## config.mk

```make
export PLATFORM = ihp-sg13g2
export DESIGN_NAME = ffa_req_ctrl
export DESIGN_NICKNAME = d
export VERILOG_FILES = /design/src/rtl/ffa_pkg.sv /design/src/rtl/ffa_rr_arb2.sv /design/src/rtl/ffa_req_ctrl.sv
export SDC_FILE = /design/constraint.sdc
export NUM_CORES = 1
export LEC_CHECK = 0
export ABC_AREA = 0
export BUFFER_PORTS_ARGS = -buffer_cell sg13g2_buf_2
export CAP_MARGIN = 20
export CORE_AREA = 25 25 114 117
export CTS_BUF_LIST = sg13g2_buf_4 sg13g2_buf_8
export DETAILED_ROUTE_END_ITERATION = 16
export DIE_AREA = 0 0 139 142
export SLEW_MARGIN = 5
export SYNTH_ARGS = -nofsm -noshare
export SYNTH_HDL_FRONTEND = slang
export SYNTH_SLANG_ARGS = --single-unit
```

## constraint.sdc

```tcl
create_clock -name clk -period 1.9 [get_ports clk]
set_input_delay 0.19 -clock clk [delete_from_list [all_inputs] [get_ports clk]]
set_output_delay 0.19 -clock clk [all_outputs]
set_load 0.1 [all_outputs]
```

## src/rtl/ffa_pkg.sv

```systemverilog
// ============================================================================
// ffa_pkg : shared types and grant helper for the ffa request controller
// Revision: 1.0
// ============================================================================
`default_nettype none

package ffa_pkg;

   typedef enum logic [1:0] {
      IDLE     = 2'd0,
      ISSUE_WR = 2'd1,
      ISSUE_RD = 2'd2,
      RSP      = 2'd3
   } ffa_state_e;

   typedef enum logic {
      GNT_WR = 1'b0,
      GNT_RD = 1'b1
   } grant_e;

   localparam int unsigned C_WR_IDX = 0;
   localparam int unsigned C_RD_IDX = 1;

   // One-hot grant; on a tie the requester opposite the last winner is chosen.
   function automatic logic [1:0] rr_pick(input logic [1:0] req, input grant_e last);
      logic [1:0] g;
      g = 2'b00;
      case (req)
         2'b01:   g = 2'b01;
         2'b10:   g = 2'b10;
         2'b11:   g = (last == GNT_RD) ? 2'b01 : 2'b10;
         default: g = 2'b00;
      endcase
      return g;
   endfunction

endpackage

`default_nettype wire

```

## src/rtl/ffa_rr_arb2.sv

```systemverilog
// ============================================================================
// ffa_rr_arb2 : two-requester round-robin arbiter (bit 0 = write, bit 1 = read)
// Revision: 1.0
// ============================================================================
`default_nettype none

module ffa_rr_arb2
   import ffa_pkg::*;
(
   input  logic       clk,
   input  logic       resetn,
   input  logic [1:0] req,
   input  logic       ack,
   output logic [1:0] gnt
);

   grant_e r_last_grant;

   always_comb begin
      gnt = rr_pick(req, r_last_grant);
   end

   always_ff @(posedge clk or negedge resetn) begin
      if (!resetn) begin
         r_last_grant <= GNT_RD;
      end else if (ack && (gnt != 2'b00)) begin
         r_last_grant <= gnt[C_RD_IDX] ? GNT_RD : GNT_WR;
      end
   end

endmodule

`default_nettype wire

```

## src/rtl/ffa_req_ctrl.sv

```systemverilog
// ============================================================================
// ffa_req_ctrl : arbitrates write/read requests into single-cycle array strobes
//                and holds the captured read response until accepted
// Revision: 1.0
// ============================================================================
`default_nettype none

module ffa_req_ctrl
   import ffa_pkg::*;
#(
   parameter int DATA_W = 8,
   parameter int ADDR_W = 3,
   parameter int DATA_N = 8
) (
   input  logic              clk,
   input  logic              resetn,
   input  logic              wr_req_valid,
   output logic              wr_req_ready,
   input  logic [ADDR_W-1:0] wr_req_addr,
   input  logic [DATA_W-1:0] wr_req_data,
   input  logic              rd_req_valid,
   output logic              rd_req_ready,
   input  logic [ADDR_W-1:0] rd_req_addr,
   output logic              rd_rsp_valid,
   input  logic              rd_rsp_ready,
   output logic [DATA_W-1:0] rd_rsp_data,
   output logic              rd_rsp_err,
   output logic              ffa_wr,
   output logic              ffa_rd,
   output logic [ADDR_W-1:0] ffa_addr,
   output logic [DATA_W-1:0] ffa_din,
   input  logic [DATA_W-1:0] ffa_dout,
   input  logic              ffa_error,
   output logic              busy
);

   localparam logic [ADDR_W:0] C_DATA_N = DATA_N[ADDR_W:0];

   ffa_state_e        r_state;
   ffa_state_e        w_next_state;
   logic [1:0]        w_req;
   logic [1:0]        w_gnt;
   logic              w_idle;
   logic              w_wr_acc;
   logic              w_rd_acc;
   logic              w_acc;
   logic [ADDR_W-1:0] r_addr;
   logic [DATA_W-1:0] r_din;
   logic              r_ffa_wr;
   logic              r_ffa_rd;
   logic [DATA_N-1:0] r_valid_map;
   logic [DATA_W-1:0] r_rsp_data;
   logic              r_rsp_err;
   logic              w_addr_ok;
   logic              w_map_bit;
   logic              w_rd_err;

   assign w_req = {rd_req_valid, wr_req_valid};

   ffa_rr_arb2 u_arb (
      .clk    (clk),
      .resetn (resetn),
      .req    (w_req),
      .ack    (w_acc),
      .gnt    (w_gnt)
   );

   always_ff @(posedge clk or negedge resetn) begin
      if (!resetn) begin
         r_state <= IDLE;
      end else begin
         r_state <= w_next_state;
      end
   end

   always_comb begin
      w_next_state = r_state;
      case (r_state)
         IDLE: begin
            if (w_wr_acc) begin
               w_next_state = ISSUE_WR;
            end else if (w_rd_acc) begin
               w_next_state = ISSUE_RD;
            end
         end
         ISSUE_WR: w_next_state = IDLE;
         ISSUE_RD: w_next_state = RSP;
         RSP: begin
            if (rd_rsp_ready) begin
               w_next_state = IDLE;
            end
         end
         default: w_next_state = IDLE;
      endcase
   end

   // Readies are gated by resetn so nothing looks accepted while reset is held.
   always_comb begin
      w_idle       = resetn && (r_state == IDLE);
      wr_req_ready = w_idle && w_gnt[C_WR_IDX];
      rd_req_ready = w_idle && w_gnt[C_RD_IDX];
      w_wr_acc     = wr_req_valid && wr_req_ready;
      w_rd_acc     = rd_req_valid && rd_req_ready;
      w_acc        = w_wr_acc || w_rd_acc;
      busy         = (r_state != IDLE);
      rd_rsp_valid = (r_state == RSP);
   end

   always_comb begin
      w_addr_ok = ({1'b0, r_addr} < C_DATA_N);
      w_map_bit = w_addr_ok ? r_valid_map[r_addr] : 1'b0;
      w_rd_err  = ffa_error || !w_map_bit || !w_addr_ok;
   end

   always_ff @(posedge clk or negedge resetn) begin
      if (!resetn) begin
         r_addr      <= '0;
         r_din       <= '0;
         r_ffa_wr    <= 1'b0;
         r_ffa_rd    <= 1'b0;
         r_valid_map <= '0;
         r_rsp_data  <= '0;
         r_rsp_err   <= 1'b0;
      end else begin
         r_ffa_wr <= w_wr_acc;
         r_ffa_rd <= w_rd_acc;
         if (w_wr_acc) begin
            r_addr <= wr_req_addr;
            r_din  <= wr_req_data;
         end else if (w_rd_acc) begin
            r_addr <= rd_req_addr;
         end
         if ((r_state == ISSUE_WR) && w_addr_ok) begin
            r_valid_map[r_addr] <= 1'b1;
         end
         // Array data is only valid during the read strobe, so it is captured here.
         if (r_state == ISSUE_RD) begin
            r_rsp_err  <= w_rd_err;
            r_rsp_data <= w_rd_err ? '0 : ffa_dout;
         end
      end
   end

   assign ffa_wr      = r_ffa_wr;
   assign ffa_rd      = r_ffa_rd;
   assign ffa_addr    = r_addr;
   assign ffa_din     = r_din;
   assign rd_rsp_data = r_rsp_data;
   assign rd_rsp_err  = r_rsp_err;

endmodule

`default_nettype wire

```

## ihp-sg13g2_excerpts/config.mk

```make
# From ihp-sg13g2/config.mk (excerpt)
# The design's config.mk overrides what is set with ?=.
export DONT_USE_CELLS += \
sg13g2_lgcp_1 \
sg13g2_sighold \
sg13g2_slgcp_1 \
sg13g2_dfrbp_2
export CORE_MARGIN ?= 17.5
export PLACE_DENSITY ?= 0.65
export MIN_ROUTING_LAYER    ?= Metal2
export MAX_ROUTING_LAYER    ?= Metal5
```

## ihp-sg13g2_excerpts/tech.lef

```lef
# From ihp-sg13g2/lef/sg13g2_tech.lef (excerpt)
LAYER Metal2
  TYPE ROUTING ;
  DIRECTION VERTICAL ;
  PITCH 0.48 ;
  WIDTH 0.20 ;
END Metal2
LAYER Metal3
  TYPE ROUTING ;
  DIRECTION HORIZONTAL ;
  PITCH 0.42 ;
  WIDTH 0.20 ;
END Metal3
LAYER Metal4
  TYPE ROUTING ;
  DIRECTION VERTICAL ;
  PITCH 0.48 ;
  WIDTH 0.20 ;
END Metal4
LAYER Metal5
  TYPE ROUTING ;
  DIRECTION HORIZONTAL ;
  PITCH 0.42 ;
  WIDTH 0.20 ;
END Metal5
# From ihp-sg13g2/lef/sg13g2_stdcell.lef (excerpt)
SITE CoreSite
  CLASS CORE ;
  SIZE 0.48 BY 3.78 ;
END CoreSite
```

## ihp-sg13g2_excerpts/setRC.tcl

```tcl
# From ihp-sg13g2/setRC.tcl (excerpt)
# Resistance in kohm and capacitance in pF, per um of wire. Final timing uses extracted values instead.
set_layer_rc -layer Metal2 -resistance 2.53519E-03 -capacitance 1.69121E-04
set_layer_rc -layer Metal3 -resistance 1.54329E-03 -capacitance 1.82832E-04
set_layer_rc -layer Metal4 -resistance 6.31424E-04 -capacitance 1.66454E-04
set_layer_rc -layer Metal5 -resistance 6.84051E-04 -capacitance 8.57431E-05
set_wire_rc -signal -resistance 2.07259E-03 -capacitance 1.73072E-04
set_wire_rc -clock -resistance 2.48603E-03 -capacitance 1.44812E-04
```

## ihp-sg13g2_excerpts/cells.lib

```liberty
/* Excerpt of the cell library that the flow read, with its values unchanged. Cells: for some kinds
   of gate, the type with the most instances after synthesis. Some cells of the worst setup path
   after layout are included. Delay tables are given for some arcs of that path, cut to the rows and
   columns near its slews and loads. Other cells, attributes and tables are omitted. */
/* ihp-sg13g2/lib/sg13g2_stdcell_typ_1p20V_25C.lib */
library (sg13g2_stdcell_typ_1p20V_25C) {
  delay_model : table_lookup;
  capacitive_load_unit (1,pf);
  leakage_power_unit : "1pW";
  time_unit : "1ns";
  voltage_unit : "1V";
  input_threshold_pct_fall : 50;
  input_threshold_pct_rise : 50;
  nom_temperature : 25;
  nom_voltage : 1.2;
  output_threshold_pct_fall : 50;
  output_threshold_pct_rise : 50;
  slew_lower_threshold_pct_fall : 20;
  slew_lower_threshold_pct_rise : 20;
  slew_upper_threshold_pct_fall : 80;
  slew_upper_threshold_pct_rise : 80;
  operating_conditions (sg13g2_stdcell_typ_1p20V_25C) {
    process : 1;
    temperature : 25;
    voltage : 1.2;
  }
  lu_table_template (TIMING_DELAY_7x7ds1) {
    variable_1 : input_net_transition;
    variable_2 : total_output_net_capacitance;
  }
  cell (sg13g2_a21o_1) {
    area : 12.7008;
    cell_leakage_power : 158.296;
    pin (X) {
      direction : "output";
      function : "((A1*A2)+B1)";
      max_capacitance : 0.3;
    }
    pin (A1) {
      direction : "input";
      capacitance : 0.00271758;
    }
    pin (A2) {
      direction : "input";
      capacitance : 0.00280734;
    }
    pin (B1) {
      direction : "input";
      capacitance : 0.00263163;
    }
  }
  cell (sg13g2_buf_1) {
    area : 7.2576;
    pin (X) {
      direction : "output";
      function : "A";
      max_capacitance : 0.3;
      timing () {
        related_pin : "A";
        timing_sense : positive_unate;
        timing_type : combinational;
        cell_fall (TIMING_DELAY_7x7ds1) {
          index_1 ("0.0186, 0.0966");
          index_2 ("0.0234, 0.039, 0.0648, 0.108");
          values ( \
            "0.107891, 0.142774, 0.200168, 0.296146", \
            "0.142136, 0.177085, 0.234525, 0.330515" \
          );
        }
      }
    }
    pin (A) {
      direction : "input";
      capacitance : 0.00226339;
    }
  }
  cell (sg13g2_buf_2) {
    area : 9.072;
    pin (X) {
      direction : "output";
      function : "A";
      max_capacitance : 0.6;
      timing () {
        related_pin : "A";
        timing_sense : positive_unate;
        timing_type : combinational;
        cell_rise (TIMING_DELAY_7x7ds1) {
          index_1 ("0.0186, 0.0966, 0.174");
          index_2 ("0.078, 0.1296");
          values ( \
            "0.169967, 0.241918", \
            "0.20844, 0.280341", \
            "0.234213, 0.306203" \
          );
        }
      }
    }
    pin (A) {
      direction : "input";
      capacitance : 0.00261926;
    }
  }
  cell (sg13g2_dfrbpq_1) {
    area : 48.9888;
    cell_leakage_power : 510.516;
    pin (Q) {
      direction : "output";
      function : "IQ";
      max_capacitance : 0.3;
      timing () {
        related_pin : "CLK";
        timing_sense : non_unate;
        timing_type : rising_edge;
        cell_fall (TIMING_DELAY_7x7ds1) {
          index_1 ("0.0186, 0.0966");
          index_2 ("0.0234, 0.039, 0.0648");
          values ( \
            "0.209118, 0.243731, 0.300859", \
            "0.246853, 0.281603, 0.338701" \
          );
        }
      }
    }
    pin (CLK) {
      direction : "input";
      capacitance : 0.00276968;
    }
    pin (D) {
      direction : "input";
      capacitance : 0.00141962;
    }
    pin (RESET_B) {
      direction : "input";
      capacitance : 0.00508666;
    }
    ff (IQ,IQN) {
      clear : "RESET_B'";
      clocked_on : "CLK";
      next_state : "D";
    }
  }
  cell (sg13g2_inv_1) {
    area : 5.4432;
    pin (Y) {
      direction : "output";
      function : "!(A)";
      max_capacitance : 0.3;
      timing () {
        related_pin : "A";
        timing_sense : negative_unate;
        timing_type : combinational;
        cell_rise (TIMING_DELAY_7x7ds1) {
          index_1 ("0.0966, 0.174, 0.3294");
          index_2 ("0.001, 0.0234, 0.039");
          values ( \
            "0.0398334, 0.127379, 0.172342", \
            "0.0494593, 0.16103, 0.211237", \
            "0.06145, 0.213087, 0.276414" \
          );
        }
      }
    }
    pin (A) {
      direction : "input";
      capacitance : 0.00286745;
    }
  }
  cell (sg13g2_mux2_1) {
    area : 18.144;
    cell_leakage_power : 246.339;
    pin (X) {
      direction : "output";
      function : "(!S*A0)+(S*A1)";
      max_capacitance : 0.3;
    }
    pin (A0) {
      direction : "input";
      capacitance : 0.00278055;
    }
    pin (A1) {
      direction : "input";
      capacitance : 0.00288461;
    }
    pin (S) {
      direction : "input";
      capacitance : 0.00505031;
    }
  }
  cell (sg13g2_nand2_1) {
    area : 7.2576;
    cell_leakage_power : 81.2456;
    pin (Y) {
      direction : "output";
      function : "!(A*B)";
      max_capacitance : 0.3;
    }
    pin (A) {
      direction : "input";
      capacitance : 0.00288593;
    }
    pin (B) {
      direction : "input";
      capacitance : 0.00297812;
    }
  }
  cell (sg13g2_nand4_1) {
    area : 10.8864;
    pin (Y) {
      direction : "output";
      function : "!(A*B*C*D)";
      max_capacitance : 0.3;
      timing () {
        related_pin : "C";
        timing_sense : negative_unate;
        timing_type : combinational;
        cell_fall (TIMING_DELAY_7x7ds1) {
          index_1 ("0.0186, 0.0966, 0.174");
          index_2 ("0.001, 0.0234");
          values ( \
            "0.0791897, 0.257114", \
            "0.10484, 0.287102", \
            "0.122763, 0.31317" \
          );
        }
      }
    }
    pin (A) {
      direction : "input";
      capacitance : 0.00287103;
    }
    pin (B) {
      direction : "input";
      capacitance : 0.00301034;
    }
    pin (C) {
      direction : "input";
      capacitance : 0.00302907;
    }
    pin (D) {
      direction : "input";
      capacitance : 0.00299934;
    }
  }
  cell (sg13g2_nor2_2) {
    area : 10.8864;
    pin (Y) {
      direction : "output";
      function : "!(A+B)";
      max_capacitance : 0.3;
      timing () {
        related_pin : "A";
        timing_sense : negative_unate;
        timing_type : combinational;
        cell_rise (TIMING_DELAY_7x7ds1) {
          index_1 ("0.0186, 0.0966");
          index_2 ("0.001, 0.0234");
          values ( \
            "0.0393946, 0.106203", \
            "0.0627281, 0.136898" \
          );
        }
      }
    }
    pin (A) {
      direction : "input";
      capacitance : 0.00580332;
    }
    pin (B) {
      direction : "input";
      capacitance : 0.00560432;
    }
  }
  cell (sg13g2_o21ai_1) {
    area : 9.072;
    cell_leakage_power : 126.64;
    pin (Y) {
      direction : "output";
      function : "!((A1+A2)*B1)";
      max_capacitance : 0.3;
    }
    pin (A1) {
      direction : "input";
      capacitance : 0.00337155;
    }
    pin (A2) {
      direction : "input";
      capacitance : 0.0033406;
    }
    pin (B1) {
      direction : "input";
      capacitance : 0.00320963;
    }
  }
}
```

Cells and area after synthesis, for the excerpt's cell types
cells by type
  cell type         number  total area (um2)
  dfrbpq_1          33      1616.6
  mux2_1            16      290.3
  nand2_1           11      79.8
  a21o_1            10      127.0
  o21ai_1           9       81.6
  inv_1             6       32.7
  nand4_1           2       21.8
  nor2_2            1       10.9
  buf_2             1       9.1
  other types (11)  35      384.5
  total             124     2654.3

Slew, load and delay along the final worst setup path
Loads are pin plus wire capacitance. Wire resistance can move a delay away from a plain table lookup.

start of the path
  kind = flip-flop to output port
  launch clock arrival = 0.2198 ns

arcs
  cell type  timing arc  edge in and out  input wire delay (ns)  input transition (ns)  fanout  load (pF)  cell delay (ns)
  dfrbpq_1   CLK to Q    rise to fall     0.0000                 0.0420                 6       0.0244     0.2226
  nor2_2     A to Y      fall to rise     0.0001                 0.0806                 3       0.0120     0.0935
  nand4_1    C to Y      rise to fall     0.0001                 0.0692                 1       0.0035     0.1159
  buf_1      A to X      fall to fall     0.0000                 0.0825                 7       0.0398     0.1722
  inv_1      A to Y      fall to rise     0.0001                 0.1285                 4       0.0138     0.0996
  buf_2      A to X      rise to rise     0.0001                 0.0827                 1       0.1030     0.2354

at the end point
  data arrival time = 1.1610 ns
  data required time = 1.7100 ns
  path slack = 0.5490 ns

==> metrics.txt <==
Mapped Cells 124; Avg WL per Cell 26.3 um; Slew headroom 0.879; largest net degree at the start of global routing 9; die area 19,700 um2; Comb power frac 0.429; Hold Vio Cnt, Final 0; Final #Nets 223; routed wl Metal4 6 um; num rows 23; Ys Warns 1; Critical Path Stages 5; # clock sinks 33; count of final max-slew check failures 0; Placer Congestion 0.570; WL Metal3 2980 um; die height 142 um; DR iter-0 viols 40; Worst-path clk slew 0.04 ns; Seq/Total Area, Yosys 0.609; Tmin final 1.35 ns; R2R depth 5; first-pass GRT wire length 8050 um; CP startpoint r_state[0]; crit-path cells nor2_2 > nand4_1 > buf_1 > inv_1 > buf_2; CTS resizes 0; RSZ-0062 raised after global routing false; I/O Pins 54; Tcrit/Tclk final 0.711; Layout area overhead 24.9%; Mapped Area 2650 um2; Fin Setup TNS 0 ns; remaining antenna violation count 0; Initial Utilization 0.346; WS Path Type reg -> out; VDD IR max 11.9 mV; n_taps 0; endpoints failing setup 0; total setup buffers inserted after CTS 0; end of the critical path wr_req_ready; antenna cells 0; via count 1,090; cts bufs inserted 9; final core utilization 0.432; Fill cells 479; clock power share 0.115; final HPWL from detailed placement 4320 um; Buf+Inv Stages, Crit Path 3; Pint 1.86 mW; Max-Cap Viols 0; CP Max Fanout 7; Net Switching 1.23 mW; drt total wl 5250 um; CP endpoint kind primary output; startpoint types flip-flop; Pre-antenna DRT Iters 4; Worst EP arrival 1.16 ns; critical path data required time 1.71 ns; Root Driver buf_4; initial antenna violation count 0; fmax 740 MHz; PnR Total Power 3.09 mW; FF-to-FF setup slack 0.78 ns; register bit total from synthesis 33; delay-heaviest family, CP buffers and inverters; Worst R2R End rd_rsp_data[6]; FF-to-FF Start ffa_addr[0]; share of post-route cells with drive strength above 1 0.315; Vias/cell 5.45; Worst-Skew Late Latency 0.22 ns; CTS tree done; # DRC 0; DRT Metal2 WL 2270 um; slowest cell delay on critical path 0.24 ns; Port-buffer cells 53; pins over their fanout limit 0; Slew @ Worst Pin 0.302 ns; die width 139 um; CTS Buffer Depth 2; total gr overflow 0; Cell Pwr Density 931 nW/um2; clock skew 0.00423 ns; Mean Syn Cell Area 21.4 um2; floorplan core area 7680 um2; vias in the first global route 1,246; Hold Path Depth 3; hold crit path type in -> reg; Mapped Nets 152; outcome completed; # H-tree levels 3; sw frac 0.398; Yosys cell types 20; Leak Pwr 289 nW; CP max stage cell buf_2; Seq pwr share 0.456; Total Routing Usage GR 0.0381; Hold-fix buffers, CTS 0
## metrics by stage
| step | worst slack, ns | cells | cell area (um2) | hold WS (ns) |
|---|---|---|---|---|
| CTS | 0.525 | 200 | 3310 | 0.141 |
| detailed placement | 0.680 | 184 | 3150 | 0.274 |
| finish | 0.549 | 200 | 3310 | 0.148 |
| floorplan | 0.566 | 124 | 2650 | 0.263 |
| global placement | 0.680 | 184 | 3150 | 0.271 |
| global route | 0.437 | 200 | 3310 | 0.137 |
## cells by family (layout without fill, tap and decap cells)
kind of cell / after synthesis / after routing / share of synthesized area
compound gates: 23 / 23 / 0.0950
buf+inv: 11 / 87 / 0.0410
mux: 16 / 16 / 0.109
simple gates: 41 / 41 / 0.146
flops: 33 / 33 / 0.609
## worst min-delay path, cell delays in order
cell and delay, ns:
buf_2 0.06, nand3b_1 0.04, o21ai_1 0.05
## layout make-up
class                   instances  area (um2)  area share
repair buffers                 65         568       0.171
clock inverters                 7        38.1      0.0115
inverters                       6        32.7     0.00985
multi-input cells              80         929       0.280
flip-flops and latches         33        1620       0.488
clock buffers                   9         131      0.0394
## power groups by stage
stage	Clock (mW)	Combinational, mW	Sequential (mW)
floorplan	0	0.563	1.96
global placement	0	1.34	1.42
detailed placement	0	1.34	1.42
CTS	0.367	1.34	1.41
global route	0.399	1.41	1.44
finish	0.354	1.32	1.41
## layout by cell type (no fill, tap or decap)
| cell type | synthesis | layout |
|---|---|---|
| buf_2 | 1 | 53 |
| dfrbpq_1 | 33 | 33 |
| mux2_1 | 16 | 16 |
| inv_1 | 6 | 13 |
| buf_1 | 0 | 12 |
| nand2_1 | 11 | 11 |
| a21o_1 | 10 | 10 |
| o21ai_1 | 9 | 9 |
| buf_4 | 3 | 9 |
| nand3b_1 | 8 | 8 |
| nor2b_1 | 6 | 6 |
| and2_1 | 5 | 5 |
| a22oi_1 | 4 | 4 |
| nand4_1 | 2 | 2 |
| nand2b_1 | 2 | 2 |
| nor3_1 | 2 | 2 |
| nor2_1 | 2 | 2 |
| nor2_2 | 1 | 1 |
| nand3_1 | 1 | 1 |
| and3_1 | 1 | 1 |
## worst min path at each step
stage | startpoint | endpoint | slack [ns]
3_5_place_dp | r_valid_map[0] | r_valid_map[0] | 0.27
4_1_cts | ffa_dout[3] | rd_rsp_data[3] | 0.14
2_1_floorplan | r_valid_map[0] | r_valid_map[0] | 0.26
3_3_place_gp | r_valid_map[5] | r_valid_map[5] | 0.27
6_report | ffa_dout[3] | rd_rsp_data[3] | 0.15
5_1_grt | ffa_dout[7] | rd_rsp_data[7] | 0.14
## synth_stat cells
| library cell | instances | area, um2 |
|---|---|---|
| a21o_1 | 10 | 127 |
| a22oi_1 | 4 | 43.4 |
| and2_1 | 5 | 45.4 |
| and3_1 | 1 | 12.7 |
| buf_2 | 1 | 9.07 |
| buf_4 | 3 | 43.5 |
| buf_8 | 1 | 23.6 |
| dfrbpq_1 | 33 | 1620 |
| inv_1 | 6 | 32.7 |
| mux2_1 | 16 | 290 |
| nand2_1 | 11 | 79.8 |
| nand2b_1 | 2 | 18.1 |
| nand3_1 | 1 | 9.07 |
| nand3b_1 | 8 | 102 |
| nand4_1 | 2 | 21.8 |
| nor2_1 | 2 | 14.5 |
| nor2_2 | 1 | 10.9 |
| nor2b_1 | 6 | 54.4 |
| nor3_1 | 2 | 18.1 |
| o21ai_1 | 9 | 81.6 |
## registers in the layout, indices dropped and copies added, names as in the netlist
signal,flops
u_arb.r_last_grant,1
rd_rsp_err,1
r_valid_map,8
rd_rsp_data,8
ffa_din,8
r_state,2
ffa_wr,1
ffa_rd,1
ffa_addr,3
## metal layers
| metal | part of all wire | vias to the layer above | track usage |
|---|---|---|---|
| Metal1 | - | 603 | - |
| Metal2 | 0.43 | 485 | 0.0772 |
| Metal3 | 0.57 | 2 | 0.0749 |
| Metal4 | 0.0011 | 0 | 0 |
| Metal5 | 0 | - | 0 |
Note: power is estimated with default switching activity, not from simulation.
